### src/rtl/pipe_hazard_ctrl_pkg.sv
// Shared types and constants for the five-stage pipeline sequencing controller.
package pipe_ctrl_pkg;

  typedef enum logic [1:0] {
    RUN        = 2'd0,
    MEM_WAIT   = 2'd1,
    ERR        = 2'd2,
    TRAP_FLUSH = 2'd3
  } state_t;

  localparam int DEF_TIMEOUT   = 16;
  localparam int DEF_TRAP_HOLD = 1;

  localparam logic [4:0] REG_X0 = 5'd0;

  typedef struct packed {
    logic pc_stall;
    logic ifid_stall;
    logic idex_stall;
    logic exmem_stall;
    logic ifid_flush;
    logic idex_flush;
    logic exmem_flush;
    logic pc_sel_trap;
    logic bus_err;
  } ctrl_t;

  localparam ctrl_t CTRL_IDLE = '0;

endpackage

### src/rtl/pipe_hazard_ctrl_if.sv
// Pipeline-side signals seen by the hazard controller, grouped for port hookup.
interface pipe_hazard_ctrl_if;

  logic [4:0] id_rs1_addr_in;
  logic [4:0] id_rs2_addr_in;
  logic       id_rs1_used_in;
  logic       id_rs2_used_in;
  logic       ex_load_in;
  logic [4:0] ex_rd_addr_in;
  logic       branch_taken_in;
  logic       trap_in;
  logic       dmem_req_in;
  logic       dmem_ack_in;

  logic       pc_stall_out;
  logic       ifid_stall_out;
  logic       idex_stall_out;
  logic       exmem_stall_out;
  logic       ifid_flush_out;
  logic       idex_flush_out;
  logic       exmem_flush_out;
  logic       pc_sel_trap_out;
  logic       bus_err_out;
  logic [31:0] stall_cnt_out;

  modport master (
    output id_rs1_addr_in, id_rs2_addr_in, id_rs1_used_in, id_rs2_used_in,
    output ex_load_in, ex_rd_addr_in, branch_taken_in, trap_in,
    output dmem_req_in, dmem_ack_in,
    input  pc_stall_out, ifid_stall_out, idex_stall_out, exmem_stall_out,
    input  ifid_flush_out, idex_flush_out, exmem_flush_out,
    input  pc_sel_trap_out, bus_err_out, stall_cnt_out
  );

  modport slave (
    input  id_rs1_addr_in, id_rs2_addr_in, id_rs1_used_in, id_rs2_used_in,
    input  ex_load_in, ex_rd_addr_in, branch_taken_in, trap_in,
    input  dmem_req_in, dmem_ack_in,
    output pc_stall_out, ifid_stall_out, idex_stall_out, exmem_stall_out,
    output ifid_flush_out, idex_flush_out, exmem_flush_out,
    output pc_sel_trap_out, bus_err_out, stall_cnt_out
  );

endinterface

### src/rtl/pipe_hazard_ctrl_load_use_detect.sv
// Combinational load-use comparator: a load in EX whose rd feeds a used source in ID.
module load_use_detect
  import pipe_ctrl_pkg::*;
(
  input  logic [4:0] i_rs1_addr,
  input  logic [4:0] i_rs2_addr,
  input  logic       i_rs1_used,
  input  logic       i_rs2_used,
  input  logic       i_ex_load,
  input  logic [4:0] i_ex_rd_addr,
  output logic       o_hazard
);

  logic [4:0] w_src_addr [2];
  logic [1:0] w_src_used;
  logic [1:0] w_src_hit;

  assign w_src_addr[0] = i_rs1_addr;
  assign w_src_addr[1] = i_rs2_addr;
  assign w_src_used    = {i_rs2_used, i_rs1_used};

  genvar gi;
  generate
    for (gi = 0; gi < 2; gi++) begin : g_src
      assign w_src_hit[gi] = w_src_used[gi] && (w_src_addr[gi] == i_ex_rd_addr);
    end
  endgenerate

  // x0 is hardwired to zero, so a load targeting it never produces a dependency.
  assign o_hazard = i_ex_load && (i_ex_rd_addr != REG_X0) && (|w_src_hit);

endmodule

### src/rtl/pipe_hazard_ctrl.sv
// Stall/flush sequencer for PC, IF/ID, ID/EX and EX/MEM: load-use, branch, trap, dmem wait.
module pipe_hazard_ctrl
  import pipe_ctrl_pkg::*;
#(
  parameter int TIMEOUT   = DEF_TIMEOUT,
  parameter int TRAP_HOLD = DEF_TRAP_HOLD
) (
  input logic               clk_in,
  input logic               rst_in,
  pipe_hazard_ctrl_if.slave bus
);

  localparam int WAIT_W = $clog2(TIMEOUT + 1);
  localparam int HOLD_W = (TRAP_HOLD > 1) ? $clog2(TRAP_HOLD) : 1;
  localparam logic [WAIT_W-1:0] WAIT_LAST = WAIT_W'(TIMEOUT - 1);
  localparam logic [HOLD_W-1:0] HOLD_LAST = HOLD_W'(TRAP_HOLD - 1);

  state_t            r_state;
  state_t            w_state_next;
  logic [WAIT_W-1:0] r_wait_cnt;
  logic [WAIT_W-1:0] w_wait_next;
  logic [HOLD_W-1:0] r_hold_cnt;
  logic [HOLD_W-1:0] w_hold_next;
  logic [31:0]       r_stall_cnt;
  ctrl_t             w_ctrl;
  logic              w_hazard;
  logic              w_mem_busy;

  load_use_detect u_load_use_detect (
    .i_rs1_addr   (bus.id_rs1_addr_in),
    .i_rs2_addr   (bus.id_rs2_addr_in),
    .i_rs1_used   (bus.id_rs1_used_in),
    .i_rs2_used   (bus.id_rs2_used_in),
    .i_ex_load    (bus.ex_load_in),
    .i_ex_rd_addr (bus.ex_rd_addr_in),
    .o_hazard     (w_hazard)
  );

  assign w_mem_busy = bus.dmem_req_in && !bus.dmem_ack_in;

  always_ff @(posedge clk_in) begin
    if (!rst_in) begin
      r_state    <= RUN;
      r_wait_cnt <= '0;
      r_hold_cnt <= '0;
    end else begin
      r_state    <= w_state_next;
      r_wait_cnt <= w_wait_next;
      r_hold_cnt <= w_hold_next;
    end
  end

  // r_wait_cnt holds the number of stall cycles already completed, so the
  // current cycle is the last permitted one when it equals TIMEOUT-1.
  always_comb begin
    w_ctrl       = CTRL_IDLE;
    w_state_next = r_state;
    w_wait_next  = r_wait_cnt;
    w_hold_next  = r_hold_cnt;
    if (rst_in) begin
      case (r_state)
        RUN: begin
          if (w_mem_busy) begin
            w_ctrl.pc_stall    = 1'b1;
            w_ctrl.ifid_stall  = 1'b1;
            w_ctrl.idex_stall  = 1'b1;
            w_ctrl.exmem_stall = 1'b1;
            w_state_next       = MEM_WAIT;
            w_wait_next        = WAIT_W'(1);
          end else if (bus.trap_in) begin
            w_ctrl.ifid_flush  = 1'b1;
            w_ctrl.idex_flush  = 1'b1;
            w_ctrl.exmem_flush = 1'b1;
            w_ctrl.pc_sel_trap = 1'b1;
            w_state_next       = TRAP_FLUSH;
            w_hold_next        = '0;
          end else if (bus.branch_taken_in) begin
            w_ctrl.ifid_flush  = 1'b1;
            w_ctrl.idex_flush  = 1'b1;
          end else if (w_hazard) begin
            w_ctrl.pc_stall    = 1'b1;
            w_ctrl.ifid_stall  = 1'b1;
            w_ctrl.idex_flush  = 1'b1;
          end
        end
        MEM_WAIT: begin
          if (bus.dmem_ack_in) begin
            w_state_next = RUN;
          end else begin
            w_ctrl.pc_stall    = 1'b1;
            w_ctrl.ifid_stall  = 1'b1;
            w_ctrl.idex_stall  = 1'b1;
            w_ctrl.exmem_stall = 1'b1;
            if (r_wait_cnt == WAIT_LAST) begin
              w_state_next = ERR;
            end else begin
              w_wait_next = r_wait_cnt + WAIT_W'(1);
            end
          end
        end
        ERR: begin
          w_ctrl.ifid_flush  = 1'b1;
          w_ctrl.idex_flush  = 1'b1;
          w_ctrl.exmem_flush = 1'b1;
          w_ctrl.pc_sel_trap = 1'b1;
          w_ctrl.bus_err     = 1'b1;
          w_state_next       = TRAP_FLUSH;
          w_hold_next        = '0;
        end
        TRAP_FLUSH: begin
          w_ctrl.ifid_flush = 1'b1;
          w_ctrl.idex_flush = 1'b1;
          if (r_hold_cnt == HOLD_LAST) begin
            w_state_next = RUN;
          end else begin
            w_hold_next = r_hold_cnt + HOLD_W'(1);
          end
        end
        default: w_state_next = RUN;
      endcase
    end
  end

  always_ff @(posedge clk_in) begin
    if (!rst_in) begin
      r_stall_cnt <= '0;
    end else if (w_ctrl.pc_stall) begin
      r_stall_cnt <= r_stall_cnt + 32'd1;
    end
  end

  assign bus.pc_stall_out    = w_ctrl.pc_stall;
  assign bus.ifid_stall_out  = w_ctrl.ifid_stall;
  assign bus.idex_stall_out  = w_ctrl.idex_stall;
  assign bus.exmem_stall_out = w_ctrl.exmem_stall;
  assign bus.ifid_flush_out  = w_ctrl.ifid_flush;
  assign bus.idex_flush_out  = w_ctrl.idex_flush;
  assign bus.exmem_flush_out = w_ctrl.exmem_flush;
  assign bus.pc_sel_trap_out = w_ctrl.pc_sel_trap;
  assign bus.bus_err_out     = w_ctrl.bus_err;
  assign bus.stall_cnt_out   = r_stall_cnt;

endmodule

### src/flat_wrapper.sv
// flat-port wrapper written by rule: the top's interface ports become plain ports
module pipe_hazard_ctrl_flat import pipe_ctrl_pkg::*;
#(
  parameter int TIMEOUT   = DEF_TIMEOUT,
  parameter int TRAP_HOLD = DEF_TRAP_HOLD
)
  (clk_in, rst_in, bus_id_rs1_addr_in, bus_id_rs2_addr_in, bus_id_rs1_used_in, bus_id_rs2_used_in, bus_ex_load_in, bus_ex_rd_addr_in, bus_branch_taken_in, bus_trap_in, bus_dmem_req_in, bus_dmem_ack_in, bus_pc_stall_out, bus_ifid_stall_out, bus_idex_stall_out, bus_exmem_stall_out, bus_ifid_flush_out, bus_idex_flush_out, bus_exmem_flush_out, bus_pc_sel_trap_out, bus_bus_err_out, bus_stall_cnt_out);
  pipe_hazard_ctrl_if bus_i ();
  input logic clk_in;
  input logic rst_in;
  input wire logic [$bits(bus_i.id_rs1_addr_in)-1:0] bus_id_rs1_addr_in;
  input wire logic [$bits(bus_i.id_rs2_addr_in)-1:0] bus_id_rs2_addr_in;
  input wire logic [$bits(bus_i.id_rs1_used_in)-1:0] bus_id_rs1_used_in;
  input wire logic [$bits(bus_i.id_rs2_used_in)-1:0] bus_id_rs2_used_in;
  input wire logic [$bits(bus_i.ex_load_in)-1:0] bus_ex_load_in;
  input wire logic [$bits(bus_i.ex_rd_addr_in)-1:0] bus_ex_rd_addr_in;
  input wire logic [$bits(bus_i.branch_taken_in)-1:0] bus_branch_taken_in;
  input wire logic [$bits(bus_i.trap_in)-1:0] bus_trap_in;
  input wire logic [$bits(bus_i.dmem_req_in)-1:0] bus_dmem_req_in;
  input wire logic [$bits(bus_i.dmem_ack_in)-1:0] bus_dmem_ack_in;
  output wire logic [$bits(bus_i.pc_stall_out)-1:0] bus_pc_stall_out;
  output wire logic [$bits(bus_i.ifid_stall_out)-1:0] bus_ifid_stall_out;
  output wire logic [$bits(bus_i.idex_stall_out)-1:0] bus_idex_stall_out;
  output wire logic [$bits(bus_i.exmem_stall_out)-1:0] bus_exmem_stall_out;
  output wire logic [$bits(bus_i.ifid_flush_out)-1:0] bus_ifid_flush_out;
  output wire logic [$bits(bus_i.idex_flush_out)-1:0] bus_idex_flush_out;
  output wire logic [$bits(bus_i.exmem_flush_out)-1:0] bus_exmem_flush_out;
  output wire logic [$bits(bus_i.pc_sel_trap_out)-1:0] bus_pc_sel_trap_out;
  output wire logic [$bits(bus_i.bus_err_out)-1:0] bus_bus_err_out;
  output wire logic [$bits(bus_i.stall_cnt_out)-1:0] bus_stall_cnt_out;
  assign bus_i.id_rs1_addr_in = bus_id_rs1_addr_in;
  assign bus_i.id_rs2_addr_in = bus_id_rs2_addr_in;
  assign bus_i.id_rs1_used_in = bus_id_rs1_used_in;
  assign bus_i.id_rs2_used_in = bus_id_rs2_used_in;
  assign bus_i.ex_load_in = bus_ex_load_in;
  assign bus_i.ex_rd_addr_in = bus_ex_rd_addr_in;
  assign bus_i.branch_taken_in = bus_branch_taken_in;
  assign bus_i.trap_in = bus_trap_in;
  assign bus_i.dmem_req_in = bus_dmem_req_in;
  assign bus_i.dmem_ack_in = bus_dmem_ack_in;
  assign bus_pc_stall_out = bus_i.pc_stall_out;
  assign bus_ifid_stall_out = bus_i.ifid_stall_out;
  assign bus_idex_stall_out = bus_i.idex_stall_out;
  assign bus_exmem_stall_out = bus_i.exmem_stall_out;
  assign bus_ifid_flush_out = bus_i.ifid_flush_out;
  assign bus_idex_flush_out = bus_i.idex_flush_out;
  assign bus_exmem_flush_out = bus_i.exmem_flush_out;
  assign bus_pc_sel_trap_out = bus_i.pc_sel_trap_out;
  assign bus_bus_err_out = bus_i.bus_err_out;
  assign bus_stall_cnt_out = bus_i.stall_cnt_out;
  pipe_hazard_ctrl #(.TIMEOUT(TIMEOUT), .TRAP_HOLD(TRAP_HOLD)) u_core (.clk_in(clk_in), .rst_in(rst_in), .bus(bus_i));
endmodule
### config.mk
export PLATFORM = ihp-sg13g2
export DESIGN_NAME = pipe_hazard_ctrl_flat
export DESIGN_NICKNAME = d
export VERILOG_FILES = /design/src/rtl/pipe_hazard_ctrl_pkg.sv /design/src/rtl/pipe_hazard_ctrl_if.sv /design/src/rtl/pipe_hazard_ctrl_load_use_detect.sv /design/src/rtl/pipe_hazard_ctrl.sv /design/src/flat_wrapper.sv
export SDC_FILE = /design/constraint.sdc
export NUM_CORES = 1
export LEC_CHECK = 0
export BUFFER_PORTS_ARGS = -buffer_cell sg13g2_buf_4
export CORE_ASPECT_RATIO = 1.25
export CORE_MARGIN = 17
export CORE_UTILIZATION = 40
export DETAILED_ROUTE_END_ITERATION = 7
export PLACE_DENSITY_LB_ADDON = 0.12
export SETUP_SLACK_MARGIN = 0.4
export SLEW_MARGIN = 20
export SYNTH_ARGS = -nofsm -noshare
export SYNTH_HDL_FRONTEND = slang
export SYNTH_SLANG_ARGS = --single-unit
### constraint.sdc
create_clock -name clk_in -period 3.6 [get_ports clk_in]
set_clock_uncertainty 0.15 [all_clocks]
set_input_delay 0.72 -clock clk_in [delete_from_list [all_inputs] [get_ports clk_in]]
set_output_delay 0.72 -clock clk_in [all_outputs]
set_load 0.05 [all_outputs]
After elaboration in Yosys (flattened, before gate mapping)
Index checks and enable logic that the tools add are counted.

Word-level logic and storage cells: 67. Input bits: 24. Bits in registers: 40.

$add $sub $neg: 3. Equality and inequality tests: 14. Reductions and logical operators: 15. Muxes and demuxes: 31.

Operators by type and width (count): adder 32 x 1 -> 32 bit (second input constant) (1); two-way mux 2 bit (12); two-way mux 5 bit (3); equality test 5 bit (2); inequality test 2 bit (second input constant) (5); one-hot mux 5 bit (2 select lines) (1); two-way mux 9 bit (1); two-way mux 4 bit (2); one-hot mux 2 bit (2 select lines) (2); one-hot mux 2 bit (4 select lines) (1); one-hot mux 4 bit (2 select lines) (1); two-way mux 1 bit (7); inequality test 3 x 2 -> 1 bit (second input constant) (2); AND reduction 3 bit (2); adder 5 x 1 -> 5 bit (second input constant) (1); equality test 5 x 4 -> 1 bit (second input constant) (1); logical AND 1 bit (5); nonzero test 5 bit (1); equality test 2 bit (second input constant) (2); AND reduction 4 bit (1); OR reduction 2 bit (2); one-hot mux 1 bit (3 select lines) (1); nonzero test 3 bit (1); equality test 2 x 1 -> 1 bit (second input constant) (1); 5 further kinds (5).

Logic depth before layout (Yosys ltp)
Gate-level depths: netlist (run 1).

Depth after elaboration: 10. Mapped depth: 8. Mapped depth without buffers: 6.

By module
Synthesis (run 1) repeated with hierarchy kept, for this count alone.

Cell total of the unflattened synthesis: 280. Area total of the unflattened synthesis: 4325.4 µm².

By module, submodules not included: pipe_hazard_ctrl (area an instance 4085.9 µm², sequential area each 1910.6 µm², instances 1, cells an instance 263); load_use_detect (area an instance 239.5 µm², sequential area each 0.0 µm², instances 1, cells an instance 17).

Worst setup path before layout (run 1)
No wires, ideal clock.

Path type: input-to-output. Start: input port rst_in. End: output port bus_pc_stall_out. Buffers on the path: 1. Setup slack: 369 ps. Required time: 2730 ps. Arrival: 2361 ps. Stages on the path: 5. Cell sequence: inv_2 > nor4_1 > inv_1 > o21ai_1 > buf_1.

Longest elaborated chain between the ends: 1.

RTL lines: from (decl) (RTL line flat_wrapper.sv:10) `input logic rst_in;`; two-way mux 9 bit (RTL line pipe_hazard_ctrl.sv:60) `if (rst_in) begin`; to (decl) (RTL line flat_wrapper.sv:21) `output wire logic [$bits(bus_i.pc_stall_out)-1:0] bus_pc_stall_out;`.

No other way between the ends.

Worst setup path in the final report (run 1)
Start: input port bus_ex_rd_addr_in[2]. End: output port bus_pc_stall_out.

Longest elaborated chain between the ends: 10. Elaborated cells between the ends (all ways): 14. Those cells by class: eq/ne (2); mux (6); reduce/logical (6).

RTL lines: from (decl) (RTL line flat_wrapper.sv:16) `input wire logic [$bits(bus_i.ex_rd_addr_in)-1:0] bus_ex_rd_addr_in;`; equality test 5 bit (RTL line pipe_hazard_ctrl_load_use_detect.sv:25) `assign w_src_hit[gi] = w_src_used[gi] && (w_src_addr[gi] == i_ex_rd_addr);`; logical AND 1 bit (RTL line pipe_hazard_ctrl_load_use_detect.sv:25); OR reduction 2 bit (RTL line pipe_hazard_ctrl_load_use_detect.sv:30) `assign o_hazard = i_ex_load && (i_ex_rd_addr != REG_X0) && (|w_src_hit);`; logical AND 1 bit * (RTL line pipe_hazard_ctrl_load_use_detect.sv:30); two-way mux 2 bit * (RTL line pipe_hazard_ctrl.sv:80) `end else if (w_hazard) begin`; two-way mux 2 bit * (RTL line pipe_hazard_ctrl.sv:77) `end else if (bus.branch_taken_in) begin`; two-way mux 2 bit * (RTL line pipe_hazard_ctrl.sv:70) `end else if (bus.trap_in) begin`; two-way mux 2 bit * (RTL line pipe_hazard_ctrl.sv:63) `if (w_mem_busy) begin`; one-hot mux 4 bit (2 select lines) * (RTL line pipe_hazard_ctrl.sv:61) `case (r_state)`; two-way mux 9 bit * (RTL line pipe_hazard_ctrl.sv:60).

Mark *: on every way between the ends. The rest lies on a longest branch, timed or not.

==> results.ini, run 1 <==
[sta]
period_share=0.740
slew-limit-headroom=0.865
hold_violations=0
hold-worst-slack_ns=0.143
min_period_ns=2.66
grt_setup_unrepaired=no
tns_ns=0
setup_violations=0
drv_slew=0
max_slew.worst_pin.slew_ns=0.339
drv_fanout=0
max_freq_ghz=0.375
worst_slack_ns=0.936

[route]
drt_iter0_markers=113
wl_metal4_microns=13
viasPerCell=5.35
vias=2117
routed-wl-metal3_mm=3.57
ant_nets=0
detail_route.first_pass.iterations=4
wl_per_cell_microns=20.5
drc=0
routed_wl_mm=8.13
wirelength_metal2_mm=4.54

[placed_design]
portBuffers=64
dp_hpwl_mm=6.44
dpl.cell_count=386
gp_congestion=0.576
dp_slack_ns=0.928

[floorplan]
coreArea_sq_um=10100
fp.dieH_microns=149
initial_core_util=0.423
rows=29
io_pins=65
die_area_sq_um=18800
taps=0
die_x_microns=126

[cts]
cts_setup_buffers=0
htreeDepth=3
cts.reportedPaths.clkPinSlew_ns=0.04
cts_sinks=39
cts.path.max_buffers=2
cts-root-buf=buf_4
numCtsBuffers=9
cts_tree=done
hold_buffers=0
clock_latency_ns=0.23
cts_resized=0

[cells_and_area]
drive_gt1_frac=0.194
nets=421
nFillCells=581
syn2layout_area_growth_pct=31.5
layout.cells.non_filler=396
final_common_cell=buf_4
mostFrequentLayoutCells=73 x buf_4, 39 x dfrbpq_1, 39 x tiehi
antenna_cells=0
multi_input_area_sq_um=2080
layout.area.seq_sq_um=1910

[worst_setup_path]
cp_top_family=compound AO/OA/AOI/OAI gates
cp.arrival_ns=1.79
crit_path_frequent_cell=buf_4
worstPathRequired_ns=2.73
end_kind=output pin
crit_path_start_kind=input pin
crit_chain=buf_4 > xor2_1 > nor4_1 > a22oi_1 > o21ai_1 > buf_4
critical_path.max_stage_delay_ns=0.32
critPathSlowestCell=o21ai_1
crit_path_max_fanout=7
crit_buf_inv=2
critical_path_class=in -> out

[power]
ir_drop_mv=0.897
p_leak_nw=308
fin_total_pwr_w=0.000869
p_per_area_nw_per_um2=156

[synthesis]
synth.area.top_cells=dfrbpq_1 45%, a21o_1 7.8%, a21oi_1 6.0%
yosys_warnings=1
yosys_register_bits=39
seq_area_frac_synth=0.450
yosysTopAreaCellShare=0.450
syn_area_per_cell_sq_um=14.9
synth_top_area_cell=dfrbpq_1
synthesis.area_sq_um=4250
syn_inst=286
ys_types=25
ys.flop_type=dfrbpq_1

[hold_path]
min_path_type=reg -> reg

[global_route]
grt.total_usage=0.0642
gr-total-overflow=0
grt_start_max_net_pins=9
grt_pass1_vias=2238
antenna_found_initial=0
grt_pass1_wl_mm=13.6

[status]
status=finished clean

[job]
drv_cap=0

[state kept, by name, summed over array words and instances (netlist names)]
signal / flops
u_core.r_state: 2
u_core.r_wait_cnt: 5
u_core.bus.stall_cnt_out: 32
[cells in the mapped netlist, types with 3 or more instances]
master / n
dfrbpq_1: 39
inv_1: 29
a21oi_1: 28
nand3_1: 27
a21o_1: 26
and2_1: 18
nor2_1: 17
nand2_1: 15
o21ai_1: 13
buf_1: 11
and4_1: 10
xor2_1: 8
nor3_1: 7
nor4_1: 7
and3_1: 5
nand4_1: 4
or2_1: 4
xnor2_1: 4
mux2_1: 3
nand2b_1: 3
[worst paths after layout]
check,startpoint,to,slack (ns),cells past startpoint
setup / recovery,bus_ex_rd_addr_in[2],bus_pc_stall_out,0.94,6
hold / removal,u_core.r_wait_cnt[4],u_core.r_wait_cnt[4],0.14,2
setup reg to reg,u_core.bus.stall_cnt_out[4],u_core.bus.stall_cnt_out[14],1.56,9
hold reg to reg,u_core.r_wait_cnt[4],u_core.r_wait_cnt[4],0.14,2
[kinds of logic after synthesis]
logic type                count (synthesis)  synth area share
AOI/OAI and AO/OA                        69             0.170
xor gates and xnor gates                 12            0.0410
buffers and inverters                    43            0.0619
and+or+nand+nor                         119             0.262
other                                     1           0.00171
muxes                                     3            0.0128
DFF                                      39             0.450
[power by group]
part / internal (W) / switching (W)
clock network: 0.0000924 / 0.0000980
registers: 0.000591 / 0.00000488
logic: 0.0000341 / 0.0000485
[through the flow]
step	area, sq um	utilization
final	5580	0.556
after global routing	5580	0.556
after CTS	5580	0.556
after detailed placement	5450	0.542
after global placement	5450	0.542
after floorplan	4530	-
[per-layer routing]
| metal | vias up | track usage | share of wire |
|---|---|---|---|
| Metal3 | 9 | 0.102 | 0.44 |
| Metal4 | 3 | 0 | 0.0016 |
| Metal5 | - | 0 | 0.00062 |
| Metal2 | 912 | 0.162 | 0.56 |
| Metal1 | 1193 | - | - |
[final cells by class]
cell class,instances,share of cell area
clock buffers,9,0.0234
clock inverters,1,0.000975
inverters,30,0.0296
multi-input cells,203,0.372
flip-flops and latches,39,0.342
tie cells,39,0.0507
repair buffers,75,0.181
[worst reg2reg max path, delay by kind of cell, from the launching register on]
| kind | cells | stage delay, ns |
|---|---|---|
| compound gates | 2 | 0.38 |
| buf+inv | 3 | 0.50 |
| flops | 1 | 0.22 |
| simple gates | 4 | 0.66 |
No activity file was read; power rests on OpenSTA's default activity.
==> inputs of run 2 (changes only) <==
- clock period: 3.6 -> 2.6 ns (I/O delays scaled with it)
==> run 2 against run 1 <==
Global-route usage decreased by 0.12 points. Clock-buffer cell count unchanged. Die area unchanged. Clock power increased by 35%. Critical endpoint is now bus_idex_flush_out. Largest cell class unchanged.
==> results.ini, run 2 (synthesis results as in run 1) <==
[status]
status=finished clean

[worst_setup_path]
crit_path_start_kind=input pin
worstPathRequired_ns=1.93
end_kind=output pin
cp.arrival_ns=1.39
critical_path_class=in -> out
crit_path_max_fanout=3

[sta]
hold_violations=0
tns_ns=0
hold-worst-slack_ns=0.139
min_period_ns=2.06
drv_slew=0
grt_setup_unrepaired=no
drv_fanout=0
slew-limit-headroom=0.863
period_share=0.793
setup_violations=0
max_slew.worst_pin.slew_ns=0.343
max_freq_ghz=0.485
worst_slack_ns=0.538

[power]
swShare=0.170
p_per_area_nw_per_um2=212
p_leak_nw=304
p_int_w=0.000995
ir_drop_mv=3.05
combPwrFrac=0.097
seqPwrFrac=0.688
p_clk_frac=0.215
fin_total_pwr_w=0.00120
switchingPower_w=0.000204

[route]
wl_per_cell_microns=20.2
routed-wl-metal3_mm=3.52
maxUsedRoutingLayer=Metal4
routed_wl_mm=8.14
viasPerCell=5.32
drc=0
wirelength_metal2_mm=4.54
drt_iter0_markers=129
wl_metal4_microns=80
ant_nets=0
detail_route.first_pass.iterations=4
vias=2148

[floorplan]
io_pins=65
rows=29
initial_core_util=0.423
die_area_sq_um=18800
coreArea_sq_um=10100
fp.dieH_microns=149
die_x_microns=126
taps=0

[cts]
hold_buffers=0
numCtsBuffers=9
cts_tree=done
cts.reportedPaths.clkPinSlew_ns=0.04
cts_sinks=39
cts-root-buf=buf_4
cts.path.max_buffers=2
clock_latency_ns=0.22
cts_resized=0
htreeDepth=3

[placed_design]
dp_slack_ns=0.275
portBuffers=64
gp_congestion=0.561
dp_hpwl_mm=6.52

[global_route]
grt_pass1_vias=2192
grt.total_usage=0.0630
antenna_found_initial=0
grt_start_max_net_pins=9
grt_pass1_wl_mm=13.3
gr-total-overflow=0

[cells_and_area]
nets=429
syn2layout_area_growth_pct=33.0
drive_gt1_frac=0.193
nFillCells=572
antenna_cells=0
multi_input_area_sq_um=2080
final_common_cell=buf_4
layout.area.seq_sq_um=1910
largest_reg_flops=32
mostFrequentLayoutCells=73 x buf_4, 39 x dfrbpq_1, 39 x tiehi

[job]
drv_cap=0

[hold_path]
min_path_type=reg -> reg

## run 2: cell types whose count changed in the layout (fill, tap and decap cells not counted), sizes merged
cell / change
buf: +8
## run 2: critical path, stage by stage
cell     delay (ns)
buf_4          0.06
xor2_1         0.10
nor4_1         0.20
a22oi_1        0.15
buf_1          0.09
nor2_1         0.06
or2_1          0.08
buf_4          0.12
## run 2: layout make-up
| class | count | share of cell area |
|---|---|---|
| Clock buffer | 9 | 0.0231 |
| Sequential cell | 39 | 0.338 |
| Tie cell | 39 | 0.0501 |
| Inverter | 30 | 0.0292 |
| Multi-Input combinational cell | 203 | 0.369 |
| Clock inverter | 1 | 0.000963 |
| Timing Repair Buffer | 83 | 0.189 |
## run 2: worst paths after layout
check	from	end	slack, ns	depth (start not counted)
max	bus_ex_rd_addr_in[0]	bus_idex_flush_out	0.54	8
min	u_core.r_wait_cnt[4]	u_core.r_wait_cnt[4]	0.14	2
max reg2reg	u_core.bus.stall_cnt_out[2]	u_core.bus.stall_cnt_out[17]	0.79	7
min reg2reg	u_core.r_wait_cnt[4]	u_core.r_wait_cnt[4]	0.14	2
## run 2: per-stage QoR
| stage | instances | instance area (sq um) | util |
|---|---|---|---|
| 3_3_place_gp | 389 | 5480 | 0.545 |
| 2_1_floorplan | 324 | 4540 | - |
| 3_5_place_dp | 389 | 5480 | 0.545 |
| 4_1_cts | 402 | 5640 | 0.561 |
| 5_1_grt | 404 | 5650 | 0.562 |
| 6_report | 404 | 5650 | 0.562 |
## run 2: layer usage
metal / track usage / vias up
Metal1: - / 1221
Metal2: 0.166 / 907
Metal3: 0.0944 / 20
Metal4: 0 / 0
Metal5: 0 / -
## run 2: timing repair
action,4_1_cts,5_1_grt
setup endpoints to repair,2,2
endpoints found under the hold margin,0,0
setup buffers,3,2
pin swaps,1,1
## run 2: power by group through the flow
stage / clock network [W] / registers (W) / logic [W]
2_1_floorplan: 0 / 0.000835 / 0.0000643
3_3_place_gp: 0 / 0.000835 / 0.000114
3_5_place_dp: 0 / 0.000835 / 0.000114
4_1_cts: 0.000272 / 0.000824 / 0.000116
5_1_grt: 0.000293 / 0.000825 / 0.000127
6_report: 0.000258 / 0.000825 / 0.000117
==> inputs of run 3 (changes only) <==
- clock period: 2.6 -> 1.78 ns (I/O delays scaled with it)
==> run 3 against run 2 <==
Register-to-register slack got worse by 0.58 ns. Clock power grew 66%. Die area is the same. Critical path depth is the same. Sequential power rose by 47%. Non-clock buffer count grew 37. Flip-flop and latch count is the same. Sequential share of layout area fell by 4.5 points. Global-route usage up 0.64 points. Critical path type unchanged.
==> results.ini, run 3 (synthesis results as in run 1) <==
[worst_setup_path]
r2r_cells=15
crit_path_max_fanout=3
cp.arrival_ns=1.16
crit_path_start_kind=input pin
worstPathRequired_ns=1.27
end_kind=output pin
critical_path_class=in -> out

[cells_and_area]
finalInstanceArea_sq_um=6580
nFillCells=503
drive_gt1_frac=0.289
nets=466
final_common_cell=buf_4
layout.area.seq_sq_um=1930
largest_reg_flops=32
multi_input_area_sq_um=2190
mostFrequentLayoutCells=64 x buf_4, 39 x tiehi, 38 x buf_1
antenna_cells=0
layout.cells.non_filler=447
syn2layout_area_growth_pct=54.8

[hold_path]
whs_path_depth=2
min_path_type=reg -> reg

[floorplan]
die_area_sq_um=18800
fp.dieH_microns=149
die_x_microns=126
initial_core_util=0.423
io_pins=65
rows=29
taps=0
coreArea_sq_um=10100

[job]
drv_cap=0

[route]
routed_wl_mm=8.98
drc=0
wl_per_cell_microns=20.1
drt_iter0_markers=132
viasPerCell=5.15
vias=2303
ant_nets=0
detail_route.first_pass.iterations=4

[sta]
setup_violations=0
drv_slew=0
max_freq_ghz=0.602
grt_setup_unrepaired=yes
min_period_ns=1.66
drv_fanout=0
hold_violations=0
period_share=0.933
worst_slack_ns=0.118
max_slew.worst_pin.slew_ns=0.262
slew-limit-headroom=0.896

[global_route]
gr-total-overflow=0
grt_pass1_vias=2444
antenna_found_initial=0
grt.total_usage=0.0694
grt_pass1_wl_mm=14.9
grt_start_max_net_pins=9

[cts]
cts-root-buf=buf_4
clock_latency_ns=0.22
cts_tree=done
hold_buffers=0
cts.reportedPaths.clkPinSlew_ns=0.04
cts_sinks=39
numCtsBuffers=9
htreeDepth=3
cts.path.max_buffers=2

[power]
p_leak_nw=272
p_per_area_nw_per_um2=287
p_clk_frac=0.226
combPwrFrac=0.135
switchingPower_w=0.000336
ir_drop_mv=10.5
seqPwrFrac=0.639
swShare=0.178
p_int_w=0.00155

[placed_design]
dp_slack_ns=0.0384
gp_congestion=0.521
placed_cell_area_sq_um=5590
portBuffers=64
dp_hpwl_mm=6.64
dpl.cell_count=395

[status]
status=finished clean

## run 3: cell count changes in the layout (fill, tap and decap cells not counted), moves of 5 or more
cell / change
buf_1: +21
buf_16: +7
buf_2: +9
buf_4: -9
buf_8: +15
dfrbpq_1: -10
dfrbpq_2: +10
nand2_1: -5
nand2_2: +5
## run 3: path summary, 6_finish.rpt
path | from | end | slack [ns]
hold / removal | u_core.r_wait_cnt[4] | u_core.r_wait_cnt[4] | 0.15
setup reg to reg | u_core.r_state[1] | u_core.r_state[1] | 0.21
hold reg to reg | u_core.r_wait_cnt[4] | u_core.r_wait_cnt[4] | 0.15
setup / recovery | bus_ex_rd_addr_in[4] | bus_idex_flush_out | 0.12
## run 3: per-stage QoR
stage           util  power, W  setup TNS [ns]  hold WS, ns
2_1_floorplan      -   0.00132          -0.660        0.111
3_3_place_gp   0.557   0.00139               0        0.128
3_5_place_dp   0.557   0.00139               0        0.138
4_1_cts        0.632   0.00187               0        0.148
5_1_grt        0.654   0.00196               0        0.144
6_report       0.654   0.00189               0        0.148
## run 3: area by class of cell
cell class,count,area share
sequential,39,0.293
clock inverter,1,0.000828
clock buffer,15,0.0265
tie,39,0.0430
timing repair buffer,120,0.274
inverter,30,0.0295
multi-input combinational,203,0.333
## run 3: critical path, stage by stage
cell and delay [ns]:
buf_4 0.07, xor2_1 0.10, nor4_2 0.15, a22oi_1 0.12
buf_1 0.11, nor2_1 0.06, or2_2 0.10, buf_8 0.08
## run 3: timing repair
item | CTS | global route
setup buffers | 28 | 8
gates resized for setup | 44 | 25
endpoints found under the setup margin | 41 | 43
pin swaps | 42 | 20
## run 3: per-layer routing
layer | share of wire | wire (microns) | up-vias | GRT usage
Metal2 | 0.59 | 5260 | 969 | 0.191
Metal1 | - | - | 1289 | -
Metal4 | 0.027 | 243 | 0 | 0
Metal3 | 0.39 | 3480 | 45 | 0.0986
Metal5 | 0 | 0 | - | 0
## run 3: power by group through the flow
| stage | Sequential (W) | Clock, W | Combinational (W) |
|---|---|---|---|
| after floorplan | 0.00122 | 0 | 0.000101 |
| after global placement | 0.00122 | 0 | 0.000171 |
| after detailed placement | 0.00122 | 0 | 0.000172 |
| after CTS | 0.00120 | 0.000444 | 0.000222 |
| after global routing | 0.00121 | 0.000480 | 0.000275 |
| final | 0.00121 | 0.000427 | 0.000256 |
